The PDK used here is IHP SG13G2 with a modified .lib file: the timing, capacitance and power values were changed, while the .lef, .gds and wire RC files are unchanged. All results below are for the modified .lib, and differ from what the original PDK gives.

$ cat src/rtl/out_pkt_monitor.sv
// Output-side packet monitor: 2-entry pass-through FIFO with
// framing checks and saturating traffic statistics.
module out_pkt_monitor #(
  parameter int DATA_WIDTH = 64,
  parameter int CTRL_WIDTH = DATA_WIDTH / 8
) (
  input  logic                  clk,
  input  logic                  reset,
  input  logic [DATA_WIDTH-1:0] in_data,
  input  logic [CTRL_WIDTH-1:0] in_ctrl,
  input  logic                  in_wr,
  output logic                  in_rdy,
  output logic [DATA_WIDTH-1:0] out_data,
  output logic [CTRL_WIDTH-1:0] out_ctrl,
  output logic                  out_wr,
  input  logic                  out_rdy,
  input  logic                  clr_stats,
  output logic [31:0]           pkt_count,
  output logic [31:0]           word_count,
  output logic [15:0]           err_count,
  output logic [15:0]           max_pkt_words
);

  typedef enum logic [1:0] {
    S_IDLE,
    S_HDR,
    S_BODY
  } state_t;

  logic [DATA_WIDTH-1:0] r_data [2];
  logic [CTRL_WIDTH-1:0] r_ctrl [2];
  logic                  r_wptr;
  logic                  r_rptr;
  logic [1:0]            r_occ;

  logic w_push;
  logic w_pop;
  logic w_drop;

  assign in_rdy   = (r_occ != 2'd2);
  assign out_wr   = (r_occ != 2'd0) && out_rdy;
  assign w_push   = in_wr && in_rdy;
  assign w_pop    = out_wr;
  assign w_drop   = in_wr && !in_rdy;
  assign out_data = (r_occ != 2'd0) ? r_data[r_rptr] : '0;
  assign out_ctrl = (r_occ != 2'd0) ? r_ctrl[r_rptr] : '0;

  always_ff @(posedge clk) begin
    if (!reset) begin
      r_wptr <= 1'b0;
      r_rptr <= 1'b0;
      r_occ  <= 2'd0;
      for (int i = 0; i < 2; i++) begin
        r_data[i] <= '0;
        r_ctrl[i] <= '0;
      end
    end else begin
      if (w_push) begin
        r_data[r_wptr] <= in_data;
        r_ctrl[r_wptr] <= in_ctrl;
        r_wptr         <= ~r_wptr;
      end
      if (w_pop) begin
        r_rptr <= ~r_rptr;
      end
      unique case ({w_push, w_pop})
        2'b10:   r_occ <= r_occ + 2'd1;
        2'b01:   r_occ <= r_occ - 2'd1;
        default: r_occ <= r_occ;
      endcase
    end
  end

  // Word classes: all-ones ctrl is a header, zero ctrl is payload,
  // anything else marks the last word of a packet.
  logic w_is_h;
  logic w_is_d;
  logic w_is_e;

  assign w_is_h = &in_ctrl;
  assign w_is_d = (in_ctrl == '0);
  assign w_is_e = !w_is_h && !w_is_d;

  state_t      r_state;
  state_t      w_state_nxt;
  logic [15:0] r_len;
  logic [15:0] w_len_nxt;
  logic [15:0] w_len_inc;
  logic        w_frm_err;
  logic        w_pkt_done;

  assign w_len_inc = (r_len == 16'hFFFF) ? r_len : r_len + 16'd1;

  always_ff @(posedge clk) begin
    if (!reset) begin
      r_state <= S_IDLE;
      r_len   <= 16'd0;
    end else begin
      r_state <= w_state_nxt;
      r_len   <= w_len_nxt;
    end
  end

  always_comb begin
    w_state_nxt = r_state;
    w_len_nxt   = r_len;
    w_frm_err   = 1'b0;
    w_pkt_done  = 1'b0;
    if (w_push) begin
      unique case (r_state)
        S_IDLE: begin
          unique case (1'b1)
            w_is_h: begin
              w_state_nxt = S_HDR;
              w_len_nxt   = 16'd1;
            end
            default: begin
              w_frm_err = 1'b1;
            end
          endcase
        end
        S_HDR: begin
          unique case (1'b1)
            w_is_h: begin
              w_len_nxt = w_len_inc;
            end
            w_is_d: begin
              w_state_nxt = S_BODY;
              w_len_nxt   = w_len_inc;
            end
            default: begin
              w_state_nxt = S_IDLE;
              w_len_nxt   = 16'd0;
              w_frm_err   = 1'b1;
            end
          endcase
        end
        S_BODY: begin
          unique case (1'b1)
            w_is_d: begin
              w_len_nxt = w_len_inc;
            end
            w_is_e: begin
              w_state_nxt = S_IDLE;
              w_len_nxt   = 16'd0;
              w_pkt_done  = 1'b1;
            end
            default: begin
              w_state_nxt = S_HDR;
              w_len_nxt   = 16'd1;
              w_frm_err   = 1'b1;
            end
          endcase
        end
        default: begin
          w_state_nxt = S_IDLE;
          w_len_nxt   = 16'd0;
        end
      endcase
    end
  end

  logic [31:0] r_pkt_cnt;
  logic [31:0] r_word_cnt;
  logic [15:0] r_err_cnt;
  logic [15:0] r_max;
  logic        w_err_inc;

  // A dropped write can only occur when nothing is accepted,
  // so the two error sources never coincide.
  assign w_err_inc = w_frm_err || w_drop;

  always_ff @(posedge clk) begin
    if (!reset || clr_stats) begin
      r_pkt_cnt  <= 32'd0;
      r_word_cnt <= 32'd0;
      r_err_cnt  <= 16'd0;
      r_max      <= 16'd0;
    end else begin
      if (w_push && (r_word_cnt != 32'hFFFF_FFFF)) begin
        r_word_cnt <= r_word_cnt + 32'd1;
      end
      if (w_err_inc && (r_err_cnt != 16'hFFFF)) begin
        r_err_cnt <= r_err_cnt + 16'd1;
      end
      if (w_pkt_done && (r_pkt_cnt != 32'hFFFF_FFFF)) begin
        r_pkt_cnt <= r_pkt_cnt + 32'd1;
      end
      if (w_pkt_done && (w_len_inc > r_max)) begin
        r_max <= w_len_inc;
      end
    end
  end

  assign pkt_count     = r_pkt_cnt;
  assign word_count    = r_word_cnt;
  assign err_count     = r_err_cnt;
  assign max_pkt_words = r_max;

endmodule
$ cat config.mk
export PLATFORM = ihp-sg13g2
export DESIGN_NAME = out_pkt_monitor
export DESIGN_NICKNAME = d
export VERILOG_FILES = /design/src/rtl/out_pkt_monitor.sv
export SDC_FILE = /design/constraint.sdc
export NUM_CORES = 1
export LEC_CHECK = 0
export ABC_AREA = 1
export BUFFER_PORTS_ARGS = -buffer_cell sg13g2_buf_4
export CAP_MARGIN = 30
export CORE_AREA = 25 25 279 282
export DETAILED_ROUTE_END_ITERATION = 8
export DIE_AREA = 0 0 304 307
export GPL_TIMING_DRIVEN = 0
export LIB_FILES = /design/modified/sg13g2_stdcell_typ_1p20V_25C.lib
export SKIP_LAST_GASP = 1
export SYNTH_ARGS = -nofsm -noshare
export SYNTH_HDL_FRONTEND = slang
export SYNTH_SLANG_ARGS = --single-unit
$ cat constraint.sdc
create_clock -name clk -period 2.61 [get_ports clk]
set_input_delay 0.3915 -clock clk [delete_from_list [all_inputs] [get_ports clk]]
set_output_delay 0.3915 -clock clk [all_outputs]
set_load 0.1 [all_outputs]
$ cat ihp-sg13g2_excerpts/config.mk
# Excerpt of ihp-sg13g2/config.mk
# A value set with ?= is a default, which the design's own settings replace.
export DONT_USE_CELLS += \
sg13g2_lgcp_1 \
sg13g2_sighold \
sg13g2_slgcp_1 \
sg13g2_dfrbp_2
export IO_PLACER_V ?= Metal2
export IO_PLACER_H ?= Metal3
export CORE_MARGIN ?= 17.5
export PLACE_DENSITY ?= 0.65
export MIN_ROUTING_LAYER    ?= Metal2
export MAX_ROUTING_LAYER    ?= Metal5
$ cat ihp-sg13g2_excerpts/tech.lef
# Excerpt of ihp-sg13g2/lef/sg13g2_tech.lef
LAYER Metal1
  TYPE ROUTING ;
  DIRECTION HORIZONTAL ;
  PITCH 0.42 ;
  WIDTH 0.16 ;
END Metal1
LAYER Metal2
  TYPE ROUTING ;
  DIRECTION VERTICAL ;
  PITCH 0.48 ;
  WIDTH 0.20 ;
END Metal2
LAYER Metal3
  TYPE ROUTING ;
  DIRECTION HORIZONTAL ;
  PITCH 0.42 ;
  WIDTH 0.20 ;
END Metal3
LAYER Metal4
  TYPE ROUTING ;
  DIRECTION VERTICAL ;
  PITCH 0.48 ;
  WIDTH 0.20 ;
END Metal4
LAYER Metal5
  TYPE ROUTING ;
  DIRECTION HORIZONTAL ;
  PITCH 0.42 ;
  WIDTH 0.20 ;
END Metal5
# Excerpt of ihp-sg13g2/lef/sg13g2_stdcell.lef
SITE CoreSite
  CLASS CORE ;
  SIZE 0.48 BY 3.78 ;
END CoreSite
$ cat ihp-sg13g2_excerpts/setRC.tcl
# Excerpt of ihp-sg13g2/setRC.tcl
# Resistance in kohm and capacitance in pF, per um of wire. Final timing uses extracted values instead.
set_layer_rc -layer Metal2 -resistance 2.53519E-03 -capacitance 1.69121E-04
set_layer_rc -layer Metal3 -resistance 1.54329E-03 -capacitance 1.82832E-04
set_layer_rc -layer Metal4 -resistance 6.31424E-04 -capacitance 1.66454E-04
set_layer_rc -layer Metal5 -resistance 6.84051E-04 -capacitance 8.57431E-05
set_wire_rc -signal -resistance 2.07259E-03 -capacitance 1.73072E-04
set_wire_rc -clock -resistance 2.48603E-03 -capacitance 1.44812E-04
$ cat ihp-sg13g2_excerpts/modified/cells.lib
/* Modified .lib (not the original IHP SG13G2 values) */
/* An excerpt, not the whole library; the values are the modified ones that the flow read. It holds,
   for a selection of cell families, the type with the most total area after synthesis (run 1). It
   also covers part of the worst setup path after synthesis (run 1). Some of that path's arcs have
   their delay table, with only the index points near the path's slews and loads. The other tables
   are samples, cut to their first index points. Everything else is left out. */
/* /design/modified/sg13g2_stdcell_typ_1p20V_25C.lib (modified) */
library (sg13g2_stdcell_typ_1p20V_25C) {
  delay_model : table_lookup;
  capacitive_load_unit (1,pf);
  leakage_power_unit : "1pW";
  time_unit : "1ns";
  voltage_unit : "1V";
  input_threshold_pct_fall : 50;
  input_threshold_pct_rise : 50;
  nom_voltage : 1.2;
  output_threshold_pct_fall : 50;
  output_threshold_pct_rise : 50;
  slew_lower_threshold_pct_fall : 20;
  slew_lower_threshold_pct_rise : 20;
  slew_upper_threshold_pct_fall : 80;
  slew_upper_threshold_pct_rise : 80;
  power_lut_template (POWER_7x7ds1) {
    variable_1 : input_transition_time;
    variable_2 : total_output_net_capacitance;
  }
  lu_table_template (TIMING_DELAY_7x7ds1) {
    variable_1 : input_net_transition;
    variable_2 : total_output_net_capacitance;
  }
  power_lut_template (passive_POWER_7x1ds1) {
    variable_1 : input_transition_time;
  }
  cell (sg13g2_a221oi_1) {
    area : 14.5152;
    cell_leakage_power : 78.928;
    pin (Y) {
      direction : "output";
      function : "!((A1*A2)+(B1*B2)+C1)";
      max_capacitance : 0.3;
      timing () {
        related_pin : "A1";
        timing_sense : negative_unate;
        timing_type : combinational;
        cell_rise (TIMING_DELAY_7x7ds1) {
          index_1 ("0.0186, 0.0966, 0.174");
          index_2 ("0.001, 0.0234");
          values ( \
            "0.0779567, 0.224365", \
            "0.09865, 0.246594", \
            "0.113012, 0.26335" \
          );
        }
      }
    }
    pin (A1) {
      direction : "input";
      capacitance : 0.00361919;
      rise_capacitance : 0.00358832;
      fall_capacitance : 0.00365006;
    }
    pin (A2) {
      direction : "input";
      capacitance : 0.00366301;
      rise_capacitance : 0.00372193;
      fall_capacitance : 0.00360411;
    }
    pin (B1) {
      direction : "input";
      capacitance : 0.00356793;
      rise_capacitance : 0.00355778;
      fall_capacitance : 0.00357808;
    }
    pin (B2) {
      direction : "input";
      capacitance : 0.00368512;
      rise_capacitance : 0.003764;
      fall_capacitance : 0.00360625;
    }
    pin (C1) {
      direction : "input";
      capacitance : 0.0034842;
      rise_capacitance : 0.00357871;
      fall_capacitance : 0.00338968;
    }
  }
  cell (sg13g2_and3_1) {
    area : 12.7008;
    cell_leakage_power : 111.463;
    pin (X) {
      direction : "output";
      function : "(A*B*C)";
      max_capacitance : 0.3;
      timing () {
        related_pin : "A";
        timing_sense : positive_unate;
        timing_type : combinational;
        cell_rise (TIMING_DELAY_7x7ds1) {
          index_1 ("0.0186, 0.0966");
          index_2 ("0.001, 0.0234");
          values ( \
            "0.0755163, 0.139027", \
            "0.102228, 0.166167" \
          );
        }
      }
    }
    pin (A) {
      direction : "input";
      capacitance : 0.00291608;
      rise_capacitance : 0.00290789;
      fall_capacitance : 0.00292425;
    }
    pin (B) {
      direction : "input";
      capacitance : 0.00289157;
      rise_capacitance : 0.00294001;
      fall_capacitance : 0.00284313;
    }
    pin (C) {
      direction : "input";
      capacitance : 0.00290085;
      rise_capacitance : 0.0029631;
      fall_capacitance : 0.0028386;
    }
  }
  cell (sg13g2_buf_1) {
    area : 7.2576;
    cell_leakage_power : 89.3568;
    pin (X) {
      direction : "output";
      function : "A";
      max_capacitance : 0.3;
    }
    pin (A) {
      direction : "input";
      capacitance : 0.00233129;
      rise_capacitance : 0.00236151;
      fall_capacitance : 0.00230107;
    }
  }
  cell (sg13g2_buf_4) {
    area : 14.5152;
    pin (X) {
      direction : "output";
      function : "A";
      max_capacitance : 1.2;
      timing () {
        related_pin : "A";
        timing_sense : positive_unate;
        timing_type : combinational;
        cell_rise (TIMING_DELAY_7x7ds1) {
          index_1 ("0.0186, 0.0966");
          index_2 ("0.001, 0.0936");
          values ( \
            "0.0510211, 0.10546", \
            "0.0810446, 0.136335" \
          );
        }
      }
    }
    pin (A) {
      direction : "input";
      capacitance : 0.00381321;
      rise_capacitance : 0.00397498;
      fall_capacitance : 0.00365146;
    }
  }
  cell (sg13g2_dfrbpq_1) {
    area : 48.9888;
    cell_leakage_power : 433.939;
    pin (Q) {
      direction : "output";
      function : "IQ";
      max_capacitance : 0.3;
      timing () {
        related_pin : "CLK";
        timing_sense : non_unate;
        timing_type : rising_edge;
        cell_rise (TIMING_DELAY_7x7ds1) {
          index_1 ("0.0186, 0.0966, 0.174");
          index_2 ("0.108, 0.18, 0.3");
          values ( \
            "0.479098, 0.688234, 1.03663", \
            "0.51898, 0.72825, 1.07733", \
            "0.545744, 0.75493, 1.10547" \
          );
        }
      }
    }
    pin (CLK) {
      direction : "input";
      capacitance : 0.00299125;
      rise_capacitance : 0.0032069;
      fall_capacitance : 0.00273967;
      internal_power () {
        rise_power (passive_POWER_7x1ds1) {
          index_1 ("0.0186, 0.0966, 0.174");
          values ( \
            "0.0110468, 0.0106605, 0.0106869" \
          );
        }
      }
    }
    pin (D) {
      direction : "input";
      capacitance : 0.00153319;
      rise_capacitance : 0.00152229;
      fall_capacitance : 0.0015441;
    }
    pin (RESET_B) {
      direction : "input";
      capacitance : 0.00549359;
      rise_capacitance : 0.00550432;
      fall_capacitance : 0.00548465;
    }
    ff (IQ,IQN) {
      clear : "RESET_B'";
      clocked_on : "CLK";
      next_state : "D";
    }
  }
  cell (sg13g2_inv_1) {
    area : 5.4432;
    cell_leakage_power : 31.5016;
    pin (Y) {
      direction : "output";
      function : "!(A)";
      max_capacitance : 0.3;
      timing () {
        related_pin : "A";
        timing_sense : negative_unate;
        timing_type : combinational;
        cell_rise (TIMING_DELAY_7x7ds1) {
          index_1 ("0.0186, 0.0966");
          index_2 ("0.001, 0.0234");
          values ( \
            "0.0150122, 0.0619747", \
            "0.0290784, 0.0929867" \
          );
        }
      }
      internal_power () {
        related_pin : "A";
        rise_power (POWER_7x7ds1) {
          index_1 ("0.0186, 0.0966");
          index_2 ("0.001, 0.0234, 0.039");
          values ( \
            "0.00116914, 0.00150345, 0.00149885", \
            "0.0011688, 0.00131735, 0.00137638" \
          );
        }
      }
    }
    pin (A) {
      direction : "input";
      capacitance : 0.00389973;
      rise_capacitance : 0.00397011;
      fall_capacitance : 0.00382937;
    }
  }
  cell (sg13g2_nand2_1) {
    area : 7.2576;
    cell_leakage_power : 60.1217;
    pin (Y) {
      direction : "output";
      function : "!(A*B)";
      max_capacitance : 0.3;
      internal_power () {
        related_pin : "B";
        rise_power (POWER_7x7ds1) {
          index_1 ("0.0186, 0.0966, 0.174");
          index_2 ("0.001, 0.0234");
          values ( \
            "0.00237851, 0.00255841", \
            "0.00219249, 0.00239242", \
            "0.00233435, 0.00231723" \
          );
        }
      }
    }
    pin (A) {
      direction : "input";
      capacitance : 0.00375171;
      rise_capacitance : 0.00380593;
      fall_capacitance : 0.00369749;
    }
    pin (B) {
      direction : "input";
      capacitance : 0.00387156;
      rise_capacitance : 0.00402484;
      fall_capacitance : 0.00371826;
    }
  }
  cell (sg13g2_nand2_2) {
    area : 10.8864;
    pin (Y) {
      direction : "output";
      function : "!(A*B)";
      max_capacitance : 0.6;
      timing () {
        related_pin : "A";
        timing_sense : negative_unate;
        timing_type : combinational;
        cell_rise (TIMING_DELAY_7x7ds1) {
          index_1 ("0.0966, 0.174, 0.3294");
          index_2 ("0.001, 0.0468");
          values ( \
            "0.0233831, 0.0776112", \
            "0.0287543, 0.0977778", \
            "0.0351935, 0.129209" \
          );
        }
      }
    }
    pin (A) {
      direction : "input";
      capacitance : 0.00726911;
      rise_capacitance : 0.00738949;
      fall_capacitance : 0.00714874;
    }
    pin (B) {
      direction : "input";
      capacitance : 0.00742707;
      rise_capacitance : 0.007738;
      fall_capacitance : 0.00711613;
    }
  }
  cell (sg13g2_nor2_1) {
    area : 7.2576;
    cell_leakage_power : 48.9249;
    pin (Y) {
      direction : "output";
      function : "!(A+B)";
      max_capacitance : 0.3;
      timing () {
        related_pin : "A";
        timing_sense : negative_unate;
        timing_type : combinational;
        cell_rise (TIMING_DELAY_7x7ds1) {
          index_1 ("0.0186, 0.0966");
          index_2 ("0.001, 0.0234");
          values ( \
            "0.0411089, 0.169459", \
            "0.0642984, 0.199959" \
          );
        }
      }
    }
    pin (A) {
      direction : "input";
      capacitance : 0.00364882;
      rise_capacitance : 0.00361462;
      fall_capacitance : 0.00368302;
    }
    pin (B) {
      direction : "input";
      capacitance : 0.00350287;
      rise_capacitance : 0.00359132;
      fall_capacitance : 0.00341441;
    }
  }
  cell (sg13g2_o21ai_1) {
    area : 9.072;
    cell_leakage_power : 103.845;
    pin (Y) {
      direction : "output";
      function : "!((A1+A2)*B1)";
      max_capacitance : 0.3;
      timing () {
        related_pin : "A2";
        timing_sense : negative_unate;
        timing_type : combinational;
        cell_fall (TIMING_DELAY_7x7ds1) {
          index_1 ("0.0186, 0.0966, 0.174");
          index_2 ("0.001, 0.0234");
          values ( \
            "0.022807, 0.0775303", \
            "0.036288, 0.0978698", \
            "0.0436574, 0.114638" \
          );
        }
      }
    }
    pin (A1) {
      direction : "input";
      capacitance : 0.00343898;
      rise_capacitance : 0.00353346;
      fall_capacitance : 0.0033445;
    }
    pin (A2) {
      direction : "input";
      capacitance : 0.00340741;
      rise_capacitance : 0.00359809;
      fall_capacitance : 0.00321673;
    }
    pin (B1) {
      direction : "input";
      capacitance : 0.00327382;
      rise_capacitance : 0.00336561;
      fall_capacitance : 0.00318203;
    }
  }
  cell (sg13g2_or2_1) {
    area : 9.072;
    cell_leakage_power : 98.8097;
    pin (X) {
      direction : "output";
      function : "(A+B)";
      max_capacitance : 0.3;
      timing () {
        related_pin : "A";
        timing_sense : positive_unate;
        timing_type : combinational;
        cell_rise (TIMING_DELAY_7x7ds1) {
          index_1 ("0.0186, 0.0966, 0.174");
          index_2 ("0.001, 0.0234");
          values ( \
            "0.0394567, 0.0856387", \
            "0.0654713, 0.11202", \
            "0.0822479, 0.129405" \
          );
        }
      }
    }
    pin (A) {
      direction : "input";
      capacitance : 0.00333281;
      rise_capacitance : 0.00332006;
      fall_capacitance : 0.00334556;
    }
    pin (B) {
      direction : "input";
      capacitance : 0.00310111;
      rise_capacitance : 0.0031711;
      fall_capacitance : 0.00303111;
    }
  }
  cell (sg13g2_tiehi) {
    area : 7.2576;
    cell_leakage_power : 27.8717;
    pin (L_HI) {
      direction : "output";
      function : "1";
    }
  }
  cell (sg13g2_xor2_1) {
    area : 14.5152;
    cell_leakage_power : 94.2567;
    pin (X) {
      direction : "output";
      function : "(A^B)";
      max_capacitance : 0.3;
      timing () {
        related_pin : "A";
        timing_sense : non_unate;
        timing_type : combinational;
        cell_rise (TIMING_DELAY_7x7ds1) {
          index_1 ("0.0186, 0.0966");
          index_2 ("0.001, 0.0234");
          values ( \
            "0.0463937, 0.150627", \
            "0.0689983, 0.176776" \
          );
        }
      }
    }
    pin (A) {
      direction : "input";
      capacitance : 0.00781357;
      rise_capacitance : 0.00790656;
      fall_capacitance : 0.00772056;
    }
    pin (B) {
      direction : "input";
      capacitance : 0.00698443;
      rise_capacitance : 0.00709481;
      fall_capacitance : 0.00687405;
    }
  }
}
The following results are with the modified .lib, not the original.
# ---- Use of the excerpt's cells after synthesis (run 1)
# cell n area_um2
set synth_cell_usage {}
lappend synth_cell_usage {dfrbpq_1 263 12884.1}
lappend synth_cell_usage {nand2_1 383 2779.7}
lappend synth_cell_usage {inv_1 423 2302.5}
lappend synth_cell_usage {o21ai_1 210 1905.1}
lappend synth_cell_usage {a221oi_1 72 1045.1}
lappend synth_cell_usage {buf_1 85 616.9}
lappend synth_cell_usage {nor2_1 81 587.9}
lappend synth_cell_usage {xor2_1 11 159.7}
lappend synth_cell_usage {nand2_2 10 108.9}
lappend synth_cell_usage {buf_4 6 87.1}
lappend synth_cell_usage {and3_1 1 12.7}
lappend synth_cell_usage {or2_1 1 9.1}
lappend synth_cell_usage {tiehi 1 7.3}
lappend synth_cell_usage {{other types (13)} 314 3079.0}
lappend synth_cell_usage {{all cells} 1861 25584.9}

# ---- Slew, load and delay along the worst setup path after synthesis (run 1)
# OpenSTA, ideal clock, no wires.
dict set report synth_launch {
  path_type {register -> register}
  launch_clk_at_ns 0.0000
}
# cell pins edge_in_out input_transition_ns load_pF cell_delay_ns out_arrival_ns
set synth_arcs {}
lappend synth_arcs {dfrbpq_1 {CLK -> Q} {rise -> rise} 0.0000 0.1108 0.4777 0.4777}
lappend synth_arcs {nand2_1 {A -> Y} {rise -> fall} 0.4761 0.0105 0.1083 0.5860}
lappend synth_arcs {inv_1 {A -> Y} {fall -> rise} 0.0864 0.0074 0.0448 0.6308}
lappend synth_arcs {nand2_2 {A -> Y} {rise -> fall} 0.0369 0.0105 0.0328 0.6636}
lappend synth_arcs {inv_1 {A -> Y} {fall -> rise} 0.0580 0.0038 0.0291 0.6926}
lappend synth_arcs {nand2_1 {A -> Y} {rise -> fall} 0.0231 0.0105 0.0431 0.7357}
lappend synth_arcs {inv_1 {A -> Y} {fall -> rise} 0.0758 0.0074 0.0423 0.7780}
lappend synth_arcs {nand2_2 {A -> Y} {rise -> fall} 0.0354 0.0105 0.0325 0.8105}
lappend synth_arcs {inv_1 {A -> Y} {fall -> rise} 0.0580 0.0074 0.0380 0.8484}
lappend synth_arcs {nand2_2 {A -> Y} {rise -> fall} 0.0330 0.0105 0.0320 0.8804}
lappend synth_arcs {inv_1 {A -> Y} {fall -> rise} 0.0580 0.0076 0.0385 0.9189}
lappend synth_arcs {nand3_1 {A -> Y} {rise -> fall} 0.0336 0.0038 0.0398 0.9587}
lappend synth_arcs {{(+6 left out)} - - - - - -}
lappend synth_arcs {nand3b_1 {A_N -> Y} {fall -> fall} 0.0790 0.0038 0.0708 1.2535}
lappend synth_arcs {inv_1 {A -> Y} {fall -> rise} 0.0635 0.0116 0.0500 1.3035}
lappend synth_arcs {nand3_1 {A -> Y} {rise -> fall} 0.0453 0.0038 0.0422 1.3457}
lappend synth_arcs {inv_1 {A -> Y} {fall -> rise} 0.0702 0.0116 0.0518 1.3975}
lappend synth_arcs {nand4_1 {A -> Y} {rise -> fall} 0.0460 0.0076 0.0718 1.4693}
lappend synth_arcs {inv_2 {A -> Y} {fall -> rise} 0.0749 0.0195 0.0466 1.5158}
lappend synth_arcs {nand4_1 {A -> Y} {rise -> fall} 0.0406 0.0135 0.0993 1.6152}
lappend synth_arcs {nand2_2 {A -> Y} {fall -> rise} 0.1441 0.0348 0.0734 1.6886}
lappend synth_arcs {buf_4 {A -> X} {rise -> rise} 0.0601 0.0360 0.0877 1.7764}
lappend synth_arcs {o21ai_1 {A2 -> Y} {rise -> fall} 0.0386 0.0029 0.0310 1.8073}
lappend synth_arcs {nand2b_1 {A_N -> Y} {fall -> fall} 0.0273 0.0038 0.0470 1.8544}
lappend synth_arcs {inv_1 {A -> Y} {fall -> rise} 0.0239 0.0015 0.0171 1.8715}
dict set report synth_capture {
  arrival_time_ns 1.8715
  required_ns 2.4915
  slack_ns 0.6200
}

The following results are with the modified .lib, not the original.
==> results by group, run 1 <==
Critical path
  • Crit path capture type: flop
  • Crit-path slowest cell: dfrbpq_1
  • Cell family with most CP delay: simple AND/OR/NAND/NOR gates
  • CP arrival: 2.23 ns
  • Slowest stage delay, CP: 0.24 ns
  • Crit path launch type: flop
  • Crit path kind: flop to flop
  • CP bufs+invs: 10
  • Most frequent CP cell: nand2_1
  • CP required: 2.70 ns
  • Critical path peak fanout: 8

Clock tree
  • Clk buf depth: 3
  • Clock transition at path regs: 0.02 ns
  • Skew-Pair Late Insertion Delay: ~0.21 ns
  • Number of CTS-inserted buffers: 42
  • H-tree levels: 3
  • Root Driver: buf_8
  • Post-CTS Hold Buffers: 0
  • CTS tree: built
  • Clock Sink Count: 263
  • Post-CTS setup buffer count: 0
  • PostCTS Resize Cnt: 0

STA
  • Worst-Margin Slew: 0.398 ns
  • Setup WS post-layout: ~0.47 ns
  • Setup_tns: 0 ns
  • Final Hold Viols: 0
  • RSZ-0062 raised after global routing: false
  • Fin crit period: ~2.1 ns
  • Max Transition Viols Final: 0
  • Setup violators final: 0
  • Max-fanout violation count: 0
  • Worst slew margin: 0.841
  • Peak Freq: approximately 470 MHz
  • Final period util: 0.819
  • Clk_skew: about 0.0063 ns

Synth
  • Cell taking the most area after synthesis: dfrbpq_1
  • Post-synthesis cell area: about 26000 um^2
  • Mux cell area share after synthesis: 0
  • YS warnings: 1
  • Synth Register Bits: 263
  • Netlist cell types: 26
  • Synth top area cells: dfrbpq_1 50%, nand2_1 11%, inv_1 9.0%
  • Mean area per synthesized cell: around 14 um^2
  • Compound-cell area share of the yosys netlist: 0.128
  • Combinational family with the most area after synthesis: simple AND/OR/NAND/NOR gates
  • XOR/XNOR Fraction of Synth Area: 0.0119
  • Simple-gate area share of the yosys netlist: 0.230
  • Seq/Total Area, Yosys: 0.504
  • Post-synthesis instance total: between 1500 and 2000
  • Area fraction of the dominant cell type after synthesis: 0.504

Pwr
  • Power per Cell Area: between 300 and 400 nW/um^2
  • P_leak: ~1100 nW
  • VDD IR max: about 11 mV

Route
  • Average wire per standard cell: approximately 25 um
  • DRT Pass-1 Iters: 5
  • Vias per cell: around 5.3
  • Remaining DRCs: 0
  • DRT antenna net count: 0
  • Vias: 13300
  • Detailed Route Iter0 Violations: approximately 930
  • Wirelength, routed: 62.8 mm

Die
  • I/O pins: roughly 250
  • # rows: 67
  • Die Footprint: ~93000 um^2
  • Die Wd: around 300 um
  • Initial Util: 0.399
  • Tapcell Cnt: 0
  • Die H: approximately 310 um
  • Total core area: between 60000 and 70000 um^2

Finish
  • P&R area growth vs syn: 32.0%
  • Fill cell count: 3734
  • Final Core Density: 0.526
  • Register area: 12900 um^2
  • Non-Filler Instances: between 2000 and 3000
  • Fin area: between 30000 and 40000 um^2
  • Area occupied by multi-input gates: 9460 um^2
  • Share of layout cells above drive strength 1: 0.132
  • ANT cells: 0
  • Nets: ~2600

Hold path
  • Worst hold path type: flop to flop

Placed design
  • Area after DPL: between 30000 and 40000 um^2
  • Pre-CTS setup slack: between 0.4 and 0.5 ns
  • GP Congestion: 0.567
  • Dpl hpwl: 51.3 mm
  • Number of placed instances, taps included: between 2000 and 2500
  • I/O Buffers: roughly 250

Run
  • Max-Cap Viols: 0

Global routing
  • Total grt overflow: 0
  • First-pass GRT wire length: approximately 96 mm
  • Total GRT Usage: 0.0880
  • Initial antenna violation count: 0
  • Largest net degree at the start of global routing: 9
  • Vias in the first global route: 13800

Status
  • Outcome: finished clean
-- cell families (layout without fill, tap and decap cells) --
logic type / Yosys count / after routing
compound gates: 316 / 316
simple gates: 729 / 729
buf+inv: 531 / 922
flops: 263 / 263
xor+xnor: 21 / 21
other cells: 1 / 263
-- worst paths after layout --
check,slack (ns),depth (start not counted),to,from
worst min-delay path,0.26,2,r_data[0][0],r_data[0][0]
worst max-delay path,0.47,27,max_pkt_words[10],r_len[2]
worst min register to register,0.26,2,r_data[0][0],r_data[0][0]
worst max register to register,0.47,27,max_pkt_words[10],r_len[2]
-- stage by stage --
step	power [mW]	hold WS [ns]
2_1_floorplan	6.76	0.249
3_3_place_gp	7.31	0.256
3_5_place_dp	7.40	0.258
4_1_cts	12.2	0.262
5_1_grt	12.5	0.261
6_report	12.1	0.264
-- worst register-to-register path, delay by kind of cell (launching register included) --
family	cells	stage delay (ns)
and+or+nand+nor	17	1.11
buffers and inverters	10	0.68
DFF	1	0.24
-- cell usage in the layout, fill, tap and decap left out --
cell / synthesis / layout
a21o_1: 4 / 4
a21oi_1: 30 / 30
a221oi_1: 72 / 72
and3_1: 1 / 1
buf_1: 85 / 181
buf_16: 0 / 40
buf_2: 4 / 5
buf_4: 6 / 251
buf_8: 6 / 15
dfrbpq_1: 263 / 263
inv_1: 423 / 423
inv_2: 7 / 7
nand2_1: 383 / 383
nand2_2: 10 / 10
nand2b_1: 69 / 69
nand3_1: 136 / 136
nand3b_1: 4 / 4
nand4_1: 32 / 32
nor2_1: 81 / 81
nor2_2: 3 / 3
nor3_1: 4 / 4
nor4_1: 5 / 5
o21ai_1: 210 / 210
or2_1: 1 / 1
tiehi: 1 / 263
xnor2_1: 10 / 10
xor2_1: 11 / 11
-- state kept, by name, indices dropped and copies added (netlist names), named ones only --
name           cells
err_count         16
max_pkt_words     16
pkt_count         32
r_ctrl            16
r_data           128
r_len             16
r_occ              2
r_rptr             1
r_state            2
r_wptr             1
word_count        32
-- cell usage after synthesis --
master    count
a21o_1        4
a21oi_1      30
a221oi_1     72
and3_1        1
buf_1        85
buf_2         4
buf_4         6
buf_8         6
dfrbpq_1    263
inv_1       423
inv_2         7
nand2_1     383
nand2_2      10
nand2b_1     69
nand3_1     136
nand3b_1      4
nand4_1      32
nor2_1       81
nor2_2        3
nor3_1        4
nor4_1        5
o21ai_1     210
or2_1         1
tiehi         1
xnor2_1      10
xor2_1       11
-- final cells by class --
class | instances | area share
flip-flops and latches | 263 | 0.381
multi-input cells | 1066 | 0.280
repair buffers | 341 | 0.126
inverters | 430 | 0.0697
clock buffers | 50 | 0.0603
tie cells | 263 | 0.0565
plain buffers | 101 | 0.0261
-- layer usage --
layer / global-route usage / wire length, um / vias up
Metal2: 0.218 / 33100 / 5939
Metal5: 0 / 21 / -
Metal1: - / - / 7102
Metal4: 0.00124 / 1410 / 4
Metal3: 0.141 / 28300 / 209
-- power by group --
part | internal, mW | total, mW | switching, mW
Combinational | 0.493 | 1.62 | 1.13
Sequential | 5.70 | 5.75 | 0.0526
Clock | 3.43 | 4.77 | 1.34
(Power assumes the default switching activity.)
==> inputs of run 2 (changes only) <==
--- a/config.mk
+++ b/config.mk
@@ -5,7 +5,7 @@
 export SDC_FILE = /design/constraint.sdc
 export NUM_CORES = 1
 export LEC_CHECK = 0
-export ABC_AREA = 1
+export ABC_AREA = 0
 export BUFFER_PORTS_ARGS = -buffer_cell sg13g2_buf_4
 export CAP_MARGIN = 30
 export CORE_AREA = 25 25 279 282
==> constraint.sdc (replaced) <==
create_clock -name clk -period 2.1 [get_ports clk]
set_input_delay 0.315 -clock clk [delete_from_list [all_inputs] [get_ports clk]]
set_output_delay 0.315 -clock clk [all_outputs]
set_load 0.1 [all_outputs]
The following results are with the modified .lib, not the original.
==> run 2 against run 1 <==
  * Power up 22%
  * Fmax up 7.1%
  * Routed wire length down 0.70%
  * Critical path type unchanged
==> results by group, run 2 <==
Pwr
  • Total power draw: 14.8 mW (+22%)
  • VDD IR max: 25.6 mV (+140%)
  • Power Internal: 12.0 mW (+24%)
  • P_sw: 2.83 mW (+13%)
  • Sw Ratio: 0.191 (-0.0160)
  • P_leak: 1130 nW (about the same)
  • Clk pwr share: 0.399 (+0.006)
  • Combinational share of power: 0.118 (-0.016)
  • Power per Cell Area: 438 nW/um^2 (+22%)
  • Seq pwr share: 0.483 (+0.010)

Finish
  • Fin area: 33800 um^2 (unchanged)
  • Biggest register: r_data
  • Register area: 12900 um^2 (unchanged)
  • Fill cell count: 3689 (-1.2%)
  • Max reg flops: 128 (unchanged)
  • Final Core Density: 0.526 (unchanged)
  • Area occupied by multi-input gates: 10800 um^2 (+14%)
  • P&R area growth vs syn: 32.3%
  • Non-Filler Instances: 2305 (-8.3%)
  • Nets: 2376 (-8.1%)
  • Share of layout cells above drive strength 1: 0.149 (+0.0176)
  • Commonest non-fill, non-tap cell in the layout: nand2_1
  • ANT cells: 0 (unchanged)
  • Most frequent cells in the layout: 270 x nand2_1, 263 x dfrbpq_1, 263 x tiehi

Clock tree
  • Skew-Pair Late Insertion Delay: 0.21 ns (about the same)
  • Clock Sink Count: 263 (unchanged)
  • Clk buf depth: 3 (unchanged)
  • H-tree levels: 3 (unchanged)
  • Number of CTS-inserted buffers: 42 (unchanged)
  • CTS tree: built
  • Root Driver: buf_8
  • Clock transition at path regs: 0.02 ns (about the same)

Global routing
  • Grt Metal3 use: 0.135 (-0.00565)
  • Total GRT Usage: 0.0858 (-0.00220)
  • Metal4 Track Usage GR: 0.00115 (-0.0000918)
  • Initial antenna violation count: 0 (unchanged)
  • GR Metal2 Demand/Resource: 0.215 (-0.00266)
  • GRT Max-Usage Layer: Metal2
  • Largest net degree at the start of global routing: 9 (unchanged)
  • Vias in the first global route: 13100 (-5.3%)
  • Total grt overflow: 0 (unchanged)
  • First-pass GRT wire length: 93.5 mm (-3.1%)

Die
  • Die Wd: 304 um (unchanged)
  • Initial Util: 0.398 (-0.000791)
  • I/O pins: 247 (unchanged)
  • Tapcell Cnt: 0 (unchanged)
  • Die Footprint: 93300 um^2 (unchanged)
  • Total core area: 64200 um^2 (unchanged)
  • Die H: 307 um (unchanged)
  • # rows: 67 (unchanged)

Synth
  • Synth top area cells: dfrbpq_1 50%, nand2_1 7.7%, a21oi_1 4.4%
  • Post-synthesis cell area: 25500 um^2 (-0.20%)
  • Seq/Total Area, Yosys: 0.505 (+0.00106)
  • Mean area per synthesized cell: 15.5 um^2 (+13%)
  • Combinational family with the most area after synthesis: simple AND/OR/NAND/NOR gates
  • Mux cell area share after synthesis: 0.0128 (+0.0128)
  • Netlist cell types: 35 (+35%)
  • XOR/XNOR Fraction of Synth Area: 0.0523 (+0.0404)
  • Compound-cell area share of the yosys netlist: 0.128 (+0.000362)
  • Area fraction of the dominant cell type after synthesis: 0.505 (+0.00106)
  • Cell taking the most area after synthesis: dfrbpq_1
  • Most frequent cell after synthesis: nand2_1
  • Main synth FF type: dfrbpq_1
  • Simple-gate area share of the yosys netlist: 0.229 (-0.00115)
  • Synth Register Bits: 263 (unchanged)
  • YS warnings: 1 (unchanged)
  • Post-synth top cells: 271 x nand2_1, 263 x dfrbpq_1, 138 x nor2_1, 123 x a21oi_1, 120 x buf_1
  • Post-synthesis instance total: 1648 (-11%)

STA
  • Setup_tns: 0 ns (unchanged)
  • Clk_skew: 0.00818 ns (+0.00187 ns)
  • Fin crit period: 2.00 ns (-0.142 ns)
  • Setup violators final: 0 (unchanged)
  • Final Hold Viols: 0 (unchanged)
  • Max Transition Viols Final: 0 (unchanged)
  • Final period util: 0.950 (+0.131)
  • Setup WS post-layout: 0.105 ns (-0.368 ns)
  • Max-fanout violation count: 0 (unchanged)
  • Worst slew margin: 0.844 (+0.00250)
  • Worst-Margin Slew: 0.392 ns (-0.00626 ns)
  • Peak Freq: 501 MHz (+7.1%)
  • Fin Hold WS: 0.218 ns (-0.0459 ns)

Route
  • DRT antenna net count: 0 (unchanged)
  • Wirelength, routed: 62.4 mm (-0.70%)
  • Average wire per standard cell: 27.1 um (+8.3%)
  • Vias per cell: 5.57 (+5.7%)
  • Detailed Route Iter0 Violations: 769 (-17%)
  • Vias: 12800 (-3.1%)
  • DRT Pass-1 Iters: 5 (unchanged)
  • Remaining DRCs: 0 (unchanged)

Run
  • Max-Cap Viols: 0 (unchanged)

Critical path
  • Crit path launch type: flop
  • Most frequent CP cell: buf_2
  • Crit path capture type: flop
  • Slowest stage delay, CP: 0.21 ns (-0.03 ns)
  • Crit-path slowest cell: dfrbpq_1
  • Crit path kind: flop to flop
  • Worst reg-to-reg path cell count: 19 (-30%)
  • Worst path cell trace: buf_8 > buf_2 > nand4_1 > buf_2 > nor4_2 > buf_8 > buf_2 > nand2_1 > buf_1 > buf_2 > o21ai_1 > o21ai_1 > nor3_2 > a21oi_1 > nand3_1 > buf_4 > buf_16 > buf_2 > mux2_1
  • CP arrival: 2.08 ns (-0.15 ns)
  • Critical path peak fanout: 8 (unchanged)
  • CP required: 2.19 ns (-0.51 ns)

Hold path
  • Hold depth: 3 (+1)
  • Worst hold path type: primary input to flop

Placed design
  • GP Congestion: 0.521 (-8.1%)
  • Number of placed instances, taps included: 2254 (-8.5%)
  • Dpl hpwl: 50.3 mm (-1.9%)
  • Area after DPL: 31700 um^2 (-0.11%)
  • I/O Buffers: 244 (-0.41%)
  • Pre-CTS setup slack: -0.214 ns (-0.700 ns)

Status
  • Outcome: finished clean
==> run 2: cell count changes after synthesis, sizes merged, moves of 34 or more <==
cell,change
a21oi,+93
nand2,-120
buf,+43
a22oi,+82
nand3,-95
xor2,+42
and2,+34
nor2,+54
inv,-324
a221oi,-61
o21ai,-96
==> run 2: final timing paths <==
| check | from | slack, ns | to |
|---|---|---|---|
| min | in_data[36] | 0.22 | r_data[1][36] |
| min reg2reg | r_data[1][40] | 0.26 | r_data[1][40] |
| max reg2reg | r_len[7] | 0.10 | max_pkt_words[10] |
| max | r_len[7] | 0.10 | max_pkt_words[10] |
==> run 2: routing by layer <==
metal / routed length, um / share of wire
Metal2: 33100 / 0.53
Metal3: 27200 / 0.44
Metal4: 1960 / 0.031
Metal5: 58 / 0.00093
==> run 2: kinds of logic (layout without fill, tap and decap cells) <==
logic type,Yosys count,in the layout
AND/OR/NAND/NOR,688,688
AO/OA/AOI/OAI,336,336
flip-flops,263,263
buffers and inverters,250,645
XOR/XNOR,92,92
multiplexers,18,18
other,1,263
==> run 2: area by class of cell <==
class | instances | area share
clock buffer | 50 | 0.0603
multi-input combinational | 1134 | 0.319
timing repair buffer | 345 | 0.127
buffer | 144 | 0.0381
sequential | 263 | 0.381
inverter | 106 | 0.0171
tie | 263 | 0.0565
==> run 2: power by group through the flow <==
stage               Combinational, mW  Sequential [mW]  Clock (mW)
floorplan                        1.07             7.18           0
global placement                 1.62             7.19           0
detailed placement               1.76             7.19           0
CTS                              1.76             7.15        5.97
global route                     1.88             7.16        6.17
finish                           1.75             7.15        5.91
==> run 2: timing repair <==
| action | 4_1_cts | 5_1_grt |
|---|---|---|
| cloned | 0 | 0 |
| hold endpoints to repair | 0 | 0 |
| hold buffers | 0 | 0 |
| gates resized for setup | 4 | 8 |
| pin swaps | 1 | 1 |
| setup endpoints to repair | 8 | 8 |
| setup buffers | 1 | 0 |
==> run 2: critical path: cells and delay by family (launching register included) <==
kind,cells,cell delay (ns)
buffers and inverters,10,0.86
AND/OR/NAND/NOR,5,0.44
flip-flops,1,0.21
AO/OA/AOI/OAI,3,0.19
multiplexers,1,0.17
==> inputs of run 3 (changes only) <==
--- a/config.mk
+++ b/config.mk
@@ -17,3 +17,4 @@
 export SYNTH_ARGS = -nofsm -noshare
 export SYNTH_HDL_FRONTEND = slang
 export SYNTH_SLANG_ARGS = --single-unit
+export TNS_END_PERCENT = 10
==> constraint.sdc (replaced) <==
create_clock -name clk -period 2.44 [get_ports clk]
set_input_delay 0.366 -clock clk [delete_from_list [all_inputs] [get_ports clk]]
set_output_delay 0.366 -clock clk [all_outputs]
set_load 0.1 [all_outputs]
The following results are with the modified .lib, not the original.
==> run 3 against run 2 <==
  * Via count decreased by 0.87%
  * Global-route usage about the same
  * Fmax decreased by 11%
  * First-iteration DRC count increased by 0.13%
  * Routed wire length decreased by 0.37%
  * Sequential cell count unchanged
  * Combinational power decreased by 14%
  * Worst hold slack improved by 0.046 ns
  * Critical path depth unchanged
  * Critical endpoint unchanged
  * Highest routed layer is now Metal4
==> results by group, run 3 (synthesis gave the netlist of run 2 again) <==
STA
  • Max-fanout violation count: 0 (unchanged)
  • Setup WS post-layout: 0.196 ns (+0.0910 ns)
  • Fin crit period: 2.24 ns (+0.249 ns)
  • Peak Freq: 446 MHz (-11%)
  • RSZ-0062 raised after global routing: false
  • Final Hold Viols: 0 (unchanged)
  • Setup violators final: 0 (unchanged)
  • Final period util: 0.920 (-0.0304)
  • Max Transition Viols Final: 0 (unchanged)
  • Setup_tns: 0 ns (unchanged)
  • Clk_skew: 0.00699 ns (-0.00119 ns)
  • Worst slew margin: 0.844 (about the same)
  • Worst-Margin Slew: 0.392 ns (-0.000134 ns)

Finish
  • P&R area growth vs syn: 32.1%
  • Non-Filler Instances: 2304 (-0.043%)
  • ANT cells: 0 (unchanged)
  • Commonest non-fill, non-tap cell in the layout: nand2_1
  • Most frequent cells in the layout: 271 x nand2_1, 263 x dfrbpq_1, 263 x tiehi
  • Biggest register: r_data
  • Share of layout cells above drive strength 1: 0.145 (-0.00471)
  • Final Core Density: 0.526 (-0.000537)
  • Nets: 2375 (-0.042%)
  • Max reg flops: 128 (unchanged)
  • Fill cell count: 3690 (+0.027%)

Placed design
  • I/O Buffers: 244 (unchanged)
  • Pre-CTS setup slack: 0.126 ns (+0.340 ns)
  • Dpl hpwl: 50.3 mm (unchanged)
  • GP Congestion: 0.521 (unchanged)
  • Number of placed instances, taps included: 2254 (unchanged)

Status
  • Outcome: finished clean

Pwr
  • VDD IR max: 21.9 mV (-14%)
  • P_leak: 1130 nW (about the same)
  • Total power draw: 12.7 mW (-14%)
  • Power per Cell Area: 378 nW/um^2 (-14%)

Die
  • Die Footprint: 93300 um^2 (unchanged)
  • Die H: 307 um (unchanged)
  • Total core area: 64200 um^2 (unchanged)
  • Initial Util: 0.398 (unchanged)
  • I/O pins: 247 (unchanged)
  • Tapcell Cnt: 0 (unchanged)
  • # rows: 67 (unchanged)
  • Die Wd: 304 um (unchanged)

Global routing
  • Largest net degree at the start of global routing: 9 (unchanged)
  • Vias in the first global route: 13000 (-0.084%)
  • Total grt overflow: 0 (unchanged)
  • Total GRT Usage: 0.0857 (about the same)
  • First-pass GRT wire length: 93.4 mm (about the same)
  • Initial antenna violation count: 0 (unchanged)

Critical path
  • Crit path kind: flop to flop
  • CP bufs+invs: 10 (unchanged)
  • Cell family with most CP delay: buffers and inverters
  • Most frequent CP cell: buf_1
  • Crit path capture type: flop
  • CP required: 2.53 ns (+0.34 ns)
  • Critical path launch point: r_len[5]
  • Worst path cell trace: buf_8 > buf_1 > nand2_2 > buf_1 > nor4_2 > buf_8 > buf_1 > nand2_1 > buf_1 > buf_1 > o21ai_1 > o21ai_1 > nor3_1 > a21oi_1 > nand3_1 > buf_4 > buf_16 > buf_2 > mux2_1
  • Crit-path slowest cell: dfrbpq_1
  • Critical path peak fanout: 8 (unchanged)
  • Reg2reg start: r_len[5]
  • CP arrival: 2.33 ns (+0.25 ns)
  • Crit path launch type: flop
  • Slowest stage delay, CP: 0.19 ns (-0.02 ns)

Route
  • Vias: 12700 (-0.87%)
  • Detailed Route Iter0 Violations: 770 (+0.13%)
  • Average wire per standard cell: 27.0 um (-0.33%)
  • Remaining DRCs: 0 (unchanged)
  • Vias per cell: 5.52 (-0.83%)
  • DRT Pass-1 Iters: 5 (unchanged)
  • Wirelength, routed: 62.1 mm (-0.37%)
  • DRT antenna net count: 0 (unchanged)

Clock tree
  • Number of CTS-inserted buffers: 42 (unchanged)
  • Clock Sink Count: 263 (unchanged)
  • Clk buf depth: 3 (unchanged)
  • Root Driver: buf_8
  • H-tree levels: 3 (unchanged)
  • Skew-Pair Late Insertion Delay: 0.21 ns (about the same)
  • CTS tree: built
  • Post-CTS Hold Buffers: 0 (unchanged)
  • Clock transition at path regs: 0.02 ns (about the same)

Hold path
  • HP Start: r_data[1][40]
  • Worst hold path type: flop to flop

Run
  • Max-Cap Viols: 0 (unchanged)
-- run 3: changes by cell type in the layout (fill, tap and decap cells not counted) --
| cell | delta |
|---|---|
| buf_2 | -9 |
| nor3_2 | -1 |
| nand2_2 | -1 |
| nor3_1 | +1 |
| nand2_1 | +1 |
| buf_1 | +8 |
-- run 3: metrics by stage --
stage                     cell area [um^2]  hold WS, ns
after CTS                            33700        0.240
after detailed placement             31700        0.261
after floorplan                      27400        0.252
final                                33700        0.264
after global routing                 33700        0.226
after global placement               31000        0.259
-- run 3: where the power goes --
part	switching, mW	internal (mW)	total, mW
combinational	0.959	0.546	1.51
clock	1.41	3.67	5.09
sequential	0.0675	6.09	6.16
total	2.44	10.3	12.7
-- run 3: timing repair --
item / 4_1_cts / 5_1_grt
setup endpoints to repair: 0 / 8
setup buffers: 0 / 0
resized for setup: 0 / 1
-- run 3: final timing paths --
| path | depth (start not counted) | slack (ns) | endpoint |
|---|---|---|---|
| setup / recovery | 19 | 0.20 | max_pkt_words[10] |
| hold / removal | 2 | 0.26 | r_data[1][40] |
| hold reg to reg | 2 | 0.26 | r_data[1][40] |
| setup reg to reg | 19 | 0.20 | max_pkt_words[10] |
-- run 3: metal layers --
metal	global-route usage	vias up	wire (um)
Metal1	-	6725	-
Metal2	0.215	5741	33000
Metal3	0.135	263	27200
Metal4	0.000872	0	1920
Metal5	0	-	0
-- run 3: layout make-up --
| type | instances | area, um^2 | area share |
|---|---|---|---|
| Buffer | 144 | 1290 | 0.0381 |
| Clock buffer | 50 | 2040 | 0.0603 |
| Inverter | 106 | 577 | 0.0171 |
| Multi-Input combinational cell | 1134 | 10800 | 0.319 |
| Sequential cell | 263 | 12900 | 0.382 |
| Tie cell | 263 | 1910 | 0.0566 |
| Timing Repair Buffer | 344 | 4270 | 0.127 |
-- run 3: worst register-to-register path, delay by kind of cell, from the launching register on --
| kind | cells | stage delay (ns) |
|---|---|---|
| flops | 1 | 0.19 |
| mux | 1 | 0.17 |
| simple gates | 5 | 0.54 |
| buf+inv | 10 | 1.01 |
| compound gates | 3 | 0.20 |
